$ cat src/rtl/hex_display_ctrl.sv
// Registered multi-digit hex driver for 7-segment displays: captures a value,
// decodes 0-F per digit, applies leading-zero and blink blanking, flags updates.
module hex_display_ctrl #(
  parameter int NUM_DIGITS = 4,
  parameter int BLINK_DIV  = 25000000,
  parameter bit ACTIVE_LOW = 1
) (
  input  logic                    clk,
  input  logic                    resetn,
  input  logic                    load,
  input  logic [4*NUM_DIGITS-1:0] data_in,
  input  logic                    lz_en,
  input  logic [NUM_DIGITS-1:0]   blink_msk,
  output logic [7*NUM_DIGITS-1:0] hex_seg,
  output logic                    upd
);

  // load is a single-cycle strobe with no ready: data_in is sampled on every
  // edge where load=1 and the last captured value wins. upd rises in the same
  // cycle that hex_seg first shows the captured value.

  localparam int CW = $clog2(BLINK_DIV);
  localparam logic [6:0] SEG_OFF = ACTIVE_LOW ? 7'h7F : 7'h00;

  logic [4*NUM_DIGITS-1:0] data_reg;
  logic [CW-1:0]           blink_cnt;
  logic                    phase;
  logic                    load_d;
  logic [7*NUM_DIGITS-1:0] next_seg;

  // Lookup in the active-low domain, bit order {g,f,e,d,c,b,a}.
  function automatic logic [6:0] seg_lut(input logic [3:0] n);
    logic [6:0] s;
    case (n)
      4'h0: s = 7'h40;
      4'h1: s = 7'h79;
      4'h2: s = 7'h24;
      4'h3: s = 7'h30;
      4'h4: s = 7'h19;
      4'h5: s = 7'h12;
      4'h6: s = 7'h02;
      4'h7: s = 7'h78;
      4'h8: s = 7'h00;
      4'h9: s = 7'h10;
      4'hA: s = 7'h08;
      4'hB: s = 7'h03;
      4'hC: s = 7'h46;
      4'hD: s = 7'h21;
      4'hE: s = 7'h06;
      default: s = 7'h0E;
    endcase
    return s;
  endfunction

  always_ff @(posedge clk or negedge resetn) begin
    if (!resetn) begin
      data_reg <= '0;
      load_d   <= 1'b0;
    end else begin
      if (load) data_reg <= data_in;
      load_d <= load;
    end
  end

  // Free-running blink timebase; phase flips once per BLINK_DIV cycles.
  always_ff @(posedge clk or negedge resetn) begin
    if (!resetn) begin
      blink_cnt <= '0;
      phase     <= 1'b0;
    end else if (blink_cnt == CW'(BLINK_DIV - 1)) begin
      blink_cnt <= '0;
      phase     <= ~phase;
    end else begin
      blink_cnt <= blink_cnt + CW'(1);
    end
  end

  // Scan from the top digit down so hi_zero means "this and all higher are 0".
  always_comb begin
    logic       hi_zero;
    logic       blank;
    logic [6:0] seg;
    next_seg = '0;
    hi_zero  = 1'b1;
    blank    = 1'b0;
    seg      = 7'h7F;
    for (int i = NUM_DIGITS - 1; i >= 0; i--) begin
      hi_zero = hi_zero & (data_reg[4*i +: 4] == 4'h0);
      blank   = (lz_en && (i != 0) && hi_zero) || (phase && blink_msk[i]);
      seg     = blank ? 7'h7F : seg_lut(data_reg[4*i +: 4]);
      next_seg[7*i +: 7] = ACTIVE_LOW ? seg : ~seg;
    end
  end

  always_ff @(posedge clk or negedge resetn) begin
    if (!resetn) begin
      hex_seg <= {NUM_DIGITS{SEG_OFF}};
      upd     <= 1'b0;
    end else begin
      hex_seg <= next_seg;
      upd     <= load_d;
    end
  end

endmodule

$ cat config.mk
export PLATFORM = asap7
export DESIGN_NAME = hex_display_ctrl
export DESIGN_NICKNAME = d
export VERILOG_FILES = /design/src/rtl/hex_display_ctrl.sv
export SDC_FILE = /design/constraint.sdc
export NUM_CORES = 1
export LEC_CHECK = 0
export BUFFER_PORTS_ARGS = -buffer_cell BUFx4_ASAP7_75t_R
export CAP_MARGIN = 40
export CORE_ASPECT_RATIO = 2
export CORE_MARGIN = 2
export CORE_UTILIZATION = 45
export CORNER = BC
export DETAILED_ROUTE_END_ITERATION = 8
export MAX_ROUTING_LAYER = M5
export PLACE_DENSITY = 0.76
export SLEW_MARGIN = 20
export SYNTH_ARGS = -nofsm -noshare
export SYNTH_HDL_FRONTEND = slang
export SYNTH_SLANG_ARGS = --single-unit
export TNS_END_PERCENT = 10
$ cat constraint.sdc
# times in ps, capacitances in fF
create_clock -name clk -period 640 [get_ports clk]
set_input_delay 32 -clock clk [delete_from_list [all_inputs] [get_ports clk]]
set_output_delay 32 -clock clk [all_outputs]
set_load 0.5 [all_outputs]
==> results of run 1 <==
## logic make-up after synthesis
group | count (synthesis)
fa+ha+maj | 4
flops | 72
buf+inv | 78
other cells | 1
xor+xnor | 14
compound gates | 83
simple gates | 133
## metal layers
layer  track usage (%)  share of wire, %  vias to the layer above
M2                9.75                32                     2066
M3                12.5                57                      182
M5                2.20               4.2                        0
M1                   -                 -                     1480
M4                1.82               6.4                       33
M6                   -                 0                        0
M7                   -                 0                        -
## worst min-delay path by stage
stage / cells after the start / slack [ps] / start / end
after floorplan: 0 / 6 / resetn / hex_seg[0]
after global placement: 1 / 31 / load_d / upd
after detailed placement: 1 / 32 / load_d / upd
after CTS: 2 / 0.01 / data_in[9] / data_reg[9]
after global routing: 1 / 7 / load / load_d
final: 1 / 10 / resetn / data_reg[10]
## cell usage in the layout, fill, tap and decap left out, types with 3 or more instances in the layout
master	synthesis	final
INVx1	55	55
OA211x2	4	4
MAJx2	4	4
AND4x1	3	3
BUFx4	0	61
OR3x1	19	19
AO21x1	42	42
OR2x2	9	9
DFFASRHQNx1	72	72
NOR2x1	36	36
NOR3x1	3	3
OR4x1	8	8
OAI21x1	6	6
XOR2x2	9	9
AND3x1	20	20
BUFx2	20	16
XNOR2x2	4	4
OR5x1	4	4
NAND2x1	6	6
AND2x2	19	19
AO221x1	17	17
AO32x1	5	5
TIEHIx1	1	72
OA21x2	7	7
## final cells by class
type	count	area share [%]
Inverter	55	3.51
Sequential cell	72	39.8
Clock inverter	3	0.361
Clock buffer	13	2.53
Tap cell	114	4.85
Timing Repair Buffer	68	9.44
Multi-Input combinational cell	234	34.9
Tie cell	72	4.59
## through the flow
stage,std cells,area [µm²]
2_1_floorplan,456,58.6
3_3_place_gp,599,65.4
3_5_place_dp,599,65.4
6_report,631,68.6
4_1_cts,622,67.9
5_1_grt,631,68.6
## power by group through the flow
stage	clock network (mW)	registers (mW)	logic [mW]
6_report	0.131	0.152	0.0839
5_1_grt	0.137	0.153	0.0884
4_1_cts	0.132	0.152	0.0833
3_5_place_dp	0	0.155	0.0822
3_3_place_gp	0	0.155	0.0807
2_1_floorplan	0	0.145	0.0612
## worst register-to-register path, delay by kind of cell (launching register included)
kind	cells	stage delay, ps
AO/OA/AOI/OAI	1	45
AND/OR/NAND/NOR	3	136
flip-flops	1	58
==> impl_metrics.py, run 1 <==
metrics = {
    "run_status": {
        "status": "finished clean",
    },
    "power_and_ir_drop": {
        "ir_drop_mv": 1.78,
        "intPower_mw": 0.259,
        "totalPowerFinal_mw": 0.367,
        "pwr-share-seq_pct": 41.4,
        "p_comb_share_pct": 22.9,
        "power.density_nw_per_um2": 5350,
        "power_leakage_nw": 31.6,
        "power_frac_clock_pct": 35.7,
        "p_sw_share_pct": 29.4,
        "p_sw_mw": 0.108,
    },
    "critical_path": {
        "path_max_fanout": 12,
        "crit_buf_inv": 0,
        "rrSetupSlack_ps": 397,
        "reg2reg_depth": 4,
        "cp-startpoint": "blink_cnt[0]",
        "cp-start-kind": "register",
        "cp.depth": 4,
        "slowest_stage": "DFFASRHQNx1",
        "cp-end-kind": "register",
        "max_stage_delay_ps": 58,
        "worstPathArrival_ps": 285,
        "path_class": "register to register",
        "cpLargestDelayFamily": "simple AND/OR/NAND/NOR gates",
        "crit_end": "blink_cnt[20]",
        "r2r_start": "blink_cnt[0]",
        "critPathRequiredTime_ps": 682,
        "critPathMostFrequentCell": "OR5x1",
        "reg2reg_to": "blink_cnt[20]",
        "path_cells": "OR5x1 > OR2x2 > OR5x1 > OA211x2",
    },
    "cts": {
        "htree_levels": 3,
        "cts_tree": "done",
        "clockBufferDepth": 2,
        "cts.clk_slew.worst_paths_ps": 18,
        "cts.sinks": 72,
        "cts_buffers": 9,
        "insertion_delay_ps": 46,
        "ctsHoldBuffers": 7,
        "cts.repair_timing.setup_buffer_count": 0,
        "cts_resized": 0,
        "cts_root_buf": "BUFx4",
    },
    "sta": {
        "period_share_pct": 38.0,
        "fmax_mhz": 4120,
        "tightest_slew_ps": 189,
        "hold_ws_ps": 10.3,
        "finalCriticalPeriod_ps": 243,
        "final_max_slew_viol_count": 0,
        "fin_ws_ps": 397,
        "fin_tns_setup_ps": 0,
        "rsz0062_at_grt": "false",
        "hold_violations": 0,
        "slew_headroom_pct": 40.9,
        "setup_viol": 0,
        "fin_skew_ps": 3.00,
    },
    "route": {
        "wl_m4_um": 66,
        "firstDrtPassIters": 4,
        "drt-initial-drc-count": 115,
        "wl_m2_um": 328,
        "ant_nets": 0,
        "routed-via-count": 3761,
        "post_drt_wl_per_cell_um": 1.63,
        "via_per_inst": 5.96,
        "drc": 0,
        "m3_length_um": 591,
        "wl_um": 1030,
    },
    "global_routing": {
        "globalRouteTotalUtil_pct": 7.10,
        "grt-ovfl-total": 0,
        "grt_start_max_net_pins": 73,
        "grt_pass1_vias": 3592,
        "grt_pass1_wl_um": 1660,
    },
    "synthesis": {
        "yosysSeqAreaShare_pct": 49.1,
        "post_synth_and_or_nand_nor_area_fraction_pct": 22.2,
        "synth_seq_cells": 72,
        "yosysTopAreaCellShare_pct": 49.1,
        "netlist_area_um2": 55.5,
        "yosys-top-cells-count": "DFFASRHQNx1, INVx1, AO21x1, NOR2x1",
        "yosys-top-cells-area": "DFFASRHQNx1, AO21x1, NOR2x1",
        "synthDistinctLibCells": 31,
        "synth_most_common_cell": "DFFASRHQNx1",
        "synth_flop_cell": "DFFASRHQNx1",
        "yosysWarnings": 1,
        "synth_comb_area_leader": "simple AND/OR/NAND/NOR gates",
        "synth-compound-area-share_pct": 15.9,
        "avgSynthCellArea_um2": 0.144,
        "synthXorXnorAreaFrac_pct": 4.07,
        "ys_async_sr_fraction_pct": 100,
        "synth-adder-area-share_pct": 0.945,
        "syn_inst": 385,
        "yosysTopAreaCell": "DFFASRHQNx1",
    },
    "floorplan": {
        "fp-row-count": 57,
        "dieHeight_um": 19.7,
        "core-area_um2": 120,
        "dieArea_um2": 234,
        "pin_count": 53,
        "die-width_um": 11.9,
        "start_util_pct": 46.4,
    },
    "finish": {
        "syn2layout_area_growth_pct": 23.5,
        "drive_above_1_share_pct": 28.0,
        "antenna_cells": 0,
        "finalNetCount": 536,
        "regArea_um2": 27.3,
        "multi_input_area_um2": 24.0,
        "final_util_pct": 57.3,
        "fillers": 649,
        "largest_reg_flops": 28,
    },
    "min_path": {
        "hold_class": "primary input to asynchronous set/reset pin",
    },
    "run": {
        "maxCapViolations": 0,
    },
    "place": {
        "post-dp-hpwl_um": 788,
        "gp_congestion": 0.609,
        "pre_cts_ws_ps": 400,
        "numPortBuffers": 52,
    },
}
Note: power is estimated with default switching activity, not from simulation.
==> inputs of run 2 (changes only) <==
==> constraint.sdc (replaced) <==
# times in ps, capacitances in fF
create_clock -name clk -period 225 [get_ports clk]
set_input_delay 11.25 -clock clk [delete_from_list [all_inputs] [get_ports clk]]
set_output_delay 11.25 -clock clk [all_outputs]
set_load 0.5 [all_outputs]
==> impl_metrics.py, run 2 (same netlist as run 1, synthesis figures left out) <==
metrics = {
    "finish": {
        "drive_above_1_share_pct": 33.0,
        "antenna_cells": 0,
        "regArea_um2": 27.3,
        "finalNetCount": 574,
        "fillers": 629,
        "multi_input_area_um2": 24.0,
        "syn2layout_area_growth_pct": 29.2,
        "most-common-layout-cells": "DFFASRHQNx1, TIEHIx1, BUFx4, INVx1, AO21x1",
        "largest_reg_flops": 28,
    },
    "critical_path": {
        "path_max_fanout": 10,
        "reg2reg_to": "blink_cnt[20]",
        "path_cells": "OR4x1 > OR3x1 > OR5x1 > OA211x2",
        "path_class": "register to register",
        "reg2reg_depth": 4,
        "crit_buf_inv": 0,
        "cp-start-kind": "register",
        "slowest_stage": "OR5x1",
        "r2r_start": "blink_cnt[19]",
        "rrSetupSlack_ps": 10,
        "max_stage_delay_ps": 56,
        "cp.depth": 4,
        "cp-end-kind": "register",
        "cpLargestDelayFamily": "simple AND/OR/NAND/NOR gates",
        "critPathRequiredTime_ps": 267,
        "worstPathArrival_ps": 257,
    },
    "sta": {
        "finalCriticalPeriod_ps": 215,
        "setup_viol": 0,
        "fmax_mhz": 4660,
        "slew_headroom_pct": 74.1,
        "fin_ws_ps": 10.2,
        "hold_violations": 0,
        "final_max_slew_viol_count": 0,
        "rsz0062_at_grt": "false",
        "period_share_pct": 95.5,
        "tightest_slew_ps": 82.8,
        "fin_skew_ps": 3.32,
        "fin_tns_setup_ps": 0,
    },
    "route": {
        "m3_length_um": 628,
        "post_drt_wl_per_cell_um": 1.61,
        "firstDrtPassIters": 4,
        "wl_um": 1080,
        "wl_m4_um": 77,
        "via_per_inst": 5.96,
        "wl_m2_um": 323,
        "drc": 0,
        "drt-initial-drc-count": 83,
        "routed-via-count": 3990,
        "ant_nets": 0,
    },
    "floorplan": {
        "fp-row-count": 57,
        "die-width_um": 11.9,
        "core-area_um2": 120,
        "pin_count": 53,
        "dieHeight_um": 19.7,
        "dieArea_um2": 234,
        "start_util_pct": 46.4,
    },
    "min_path": {
        "min_from": "data_in[15]",
        "whs_path_depth": 4,
        "whs_endpoint": "data_reg[15]",
        "hold_class": "primary input to register",
    },
    "cts": {
        "cts_root_buf": "BUFx4",
        "cts_resized": 0,
        "htree_levels": 3,
        "cts_buffers": 9,
        "ctsHoldBuffers": 38,
        "cts.sinks": 72,
        "cts_tree": "done",
        "cts.repair_timing.setup_buffer_count": 0,
        "insertion_delay_ps": 47,
        "cts.clk_slew.worst_paths_ps": 19,
        "clockBufferDepth": 2,
    },
    "run": {
        "maxCapViolations": 0,
    },
    "power_and_ir_drop": {
        "power_leakage_nw": 34.3,
        "pwr-share-seq_pct": 40.0,
        "ir_drop_mv": 4.54,
        "power_frac_clock_pct": 35.0,
        "intPower_mw": 0.733,
        "p_comb_share_pct": 25.0,
        "p_sw_share_pct": 30.4,
        "p_sw_mw": 0.321,
        "power.density_nw_per_um2": 14700,
    },
    "place": {
        "post-dp-hpwl_um": 826,
        "gp_congestion": 0.616,
        "pre_cts_ws_ps": 17.7,
        "numPortBuffers": 52,
    },
    "global_routing": {
        "grt_pass1_wl_um": 1760,
        "globalRouteTotalUtil_pct": 7.58,
        "grt-ovfl-total": 0,
        "grt_start_max_net_pins": 34,
        "grt_pass1_vias": 3810,
    },
    "run_status": {
        "status": "finished clean",
    },
}
-- run 2: worst max path at each step --
stage,startpoint,end,slack (ps)
6_report,blink_cnt[19],blink_cnt[20],10
3_5_place_dp,blink_cnt[19],blink_cnt[20],18
5_1_grt,blink_cnt[19],blink_cnt[20],5
3_3_place_gp,blink_cnt[21],blink_cnt[20],18
2_1_floorplan,blink_cnt[0],blink_cnt[22],17
4_1_cts,blink_cnt[19],blink_cnt[20],14
-- run 2: layout make-up --
class	instances	share of cell area, %
flip-flops and latches	72	38.0
multi-input cells	234	33.4
repair buffers	106	13.2
well taps	114	4.63
tie cells	72	4.39
inverters	55	3.35
clock buffers	12	2.17
clock inverters	4	0.833
-- run 2: worst min-delay path: stages --
cell    delay (ps)
BUFx2           10
BUFx4           17
BUFx2           13
AO21x1          13
-- run 2: routing by layer --
metal | up-vias | track usage (%) | share of wire (%)
M4 | 45 | 1.58 | 7.1
M7 | - | - | 0
M3 | 216 | 13.7 | 58
M5 | 0 | 2.44 | 4.5
M2 | 2173 | 10.2 | 30
M6 | 0 | - | 0
M1 | 1556 | - | -
-- run 2: power groups by stage --
stage,combinational (mW),clock [mW],sequential (mW)
after floorplan,0.174,0,0.413
after global placement,0.247,0,0.431
after detailed placement,0.250,0,0.432
after CTS,0.264,0.371,0.422
after global routing,0.277,0.383,0.424
final,0.263,0.369,0.422
-- run 2: through the flow --
step                      total power [mW]  std cells  utilization (%)  instance area [µm²]  hold WS [ps]
after floorplan                      0.587        456                -                 58.6         -14.5
after global placement               0.677        615             55.8                 66.8          30.8
after detailed placement             0.681        615             55.8                 66.8          30.9
after CTS                             1.06        669             60.0                 71.8          1.73
after global routing                  1.08        669             60.0                 71.8          1.30
final                                 1.05        669             60.0                 71.8          3.21
==> inputs of run 3 (changes only) <==
--- a/config.mk
+++ b/config.mk
@@ -13,7 +13,7 @@
 export CORNER = BC
 export DETAILED_ROUTE_END_ITERATION = 8
 export MAX_ROUTING_LAYER = M5
-export PLACE_DENSITY = 0.76
+export PLACE_DENSITY = 0.64
 export SLEW_MARGIN = 20
 export SYNTH_ARGS = -nofsm -noshare
 export SYNTH_HDL_FRONTEND = slang
==> impl_metrics.py, run 3 (same netlist as run 1, synthesis figures left out) <==
metrics = {
    "run_status": {
        "status": "finished, violations left",
        "violations": "hold timing",
    },
    "critical_path": {
        "cpLargestDelayFamily": "simple AND/OR/NAND/NOR gates",
        "slowest_stage": "DFFASRHQNx1",
        "rrSetupSlack_ps": 17,
        "cp-end-kind": "register",
        "worstPathArrival_ps": 240,
        "path_cells": "OR5x1 > OR2x2 > OR5x1 > BUFx3 > XNOR2x1",
        "max_stage_delay_ps": 48,
        "crit_buf_inv": 1,
        "critPathMostFrequentCell": "OR5x1",
        "path_class": "register to register",
        "path_max_fanout": 9,
        "cp-start-kind": "register",
        "critPathRequiredTime_ps": 258,
    },
    "floorplan": {
        "fp-row-count": 57,
        "core-area_um2": 120,
        "die-width_um": 11.9,
        "dieHeight_um": 19.7,
        "dieArea_um2": 234,
        "start_util_pct": 46.4,
        "pin_count": 53,
    },
    "cts": {
        "cts_buffers": 9,
        "clockBufferDepth": 2,
        "insertion_delay_ps": 46,
        "htree_levels": 3,
        "cts_tree": "done",
        "cts.repair_timing.setup_buffer_count": 0,
        "cts.sinks": 72,
        "cts.clk_slew.worst_paths_ps": 16,
        "cts_resized": 0,
        "cts_root_buf": "BUFx4",
    },
    "sta": {
        "fin_skew_ps": 3.16,
        "rsz0062_at_grt": "false",
        "slew_headroom_pct": 55.7,
        "final_max_slew_viol_count": 0,
        "hold_ws_ps": -0.719,
        "setup_viol": 0,
        "period_share_pct": 92.2,
        "fmax_mhz": 4820,
        "hold_violations": 1,
        "tightest_slew_ps": 142,
        "fin_tns_setup_ps": 0,
        "finalCriticalPeriod_ps": 208,
        "fin_ws_ps": 17.5,
    },
    "finish": {
        "largest_reg_flops": 28,
        "multi_input_area_um2": 24.0,
        "regArea_um2": 27.3,
        "most-common-layout-cells": "DFFASRHQNx1, TIEHIx1, BUFx4, INVx1, AO21x1",
        "final_cell_area_um2": 71.7,
        "antenna_cells": 0,
        "drive_above_1_share_pct": 32.7,
        "fin_cells": 667,
        "syn2layout_area_growth_pct": 29.0,
        "finalNetCount": 572,
        "fillers": 680,
    },
    "route": {
        "routed-via-count": 3954,
        "firstDrtPassIters": 4,
        "ant_nets": 0,
        "via_per_inst": 5.93,
        "wl_um": 1120,
        "drc": 0,
        "drt-initial-drc-count": 147,
        "post_drt_wl_per_cell_um": 1.68,
    },
    "place": {
        "post-dp-hpwl_um": 862,
        "pre_cts_ws_ps": 21.4,
        "placed_cell_area_um2": 66.7,
        "numPortBuffers": 52,
        "place_inst": 614,
        "gp_congestion": 0.686,
    },
    "global_routing": {
        "use_m3_pct": 14.7,
        "grt_pass1_vias": 3821,
        "grt_pass1_wl_um": 1820,
        "grt_start_max_net_pins": 53,
        "busiest_layer": "M3",
        "globalRouteTotalUtil_pct": 7.91,
        "grt_use_m2_pct": 10.4,
        "use_m4_pct": 2.15,
        "grt-ovfl-total": 0,
    },
    "power_and_ir_drop": {
        "power.density_nw_per_um2": 15300,
        "ir_drop_mv": 4.19,
        "power_leakage_nw": 34.4,
    },
    "run": {
        "maxCapViolations": 0,
    },
    "min_path": {
        "hold_class": "primary input to asynchronous set/reset pin",
    },
}
==> run 3: changes by cell type in the layout (fill, tap and decap cells not counted), sizes merged <==
cell | before | now
INV | 58 | 55
BUF | 118 | 120
CKINVDC | 1 | 0
==> run 3: layer usage <==
| metal | vias to the layer above | wire [µm] | part of all wire, % |
|---|---|---|---|
| M7 | - | 0 | 0 |
| M6 | 0 | 0 | 0 |
| M5 | 0 | 35 | 3.1 |
| M4 | 46 | 77 | 6.9 |
| M3 | 182 | 664 | 59 |
| M2 | 2173 | 340 | 30 |
| M1 | 1553 | - | - |
==> run 3: layout make-up <==
cell class	count	share of cell area, %
Sequential cell	72	38.1
Multi-Input combinational cell	234	33.4
Timing Repair Buffer	104	13.0
Tap cell	114	4.64
Tie cell	72	4.39
Inverter	55	3.36
Clock buffer	16	3.09
==> run 3: what timing repair did <==
item	4_1_cts	5_1_grt
setup endpoints to repair	0	0
hold endpoints to repair	53	0
hold buffers	37	0
==> run 3: power breakdown <==
| group | total (mW) | switching (mW) | internal [mW] |
|---|---|---|---|
| logic | 0.265 | 0.110 | 0.154 |
| clock network | 0.410 | 0.160 | 0.250 |
| registers | 0.421 | 0.0295 | 0.391 |
| total | 1.10 | 0.300 | 0.795 |
==> run 3: stage by stage <==
stage               util (%)  power, mW
floorplan                  -      0.587
global placement        55.8      0.681
detailed placement      55.8      0.683
CTS                     59.9       1.10
global route            59.9       1.13
finish                  59.9       1.10
==> run 3: path summary, 6_finish.rpt <==
path	from	endpoint	cells past startpoint
worst max-delay path	blink_cnt[3]	phase	5
worst min-delay path	resetn	data_reg[11]	2
worst max register to register	blink_cnt[3]	phase	5
worst min register to register	load_d	upd	1
max in group asynchronous	resetn	hex_seg[2]	2
min in group clk	data_in[5]	data_reg[5]	4
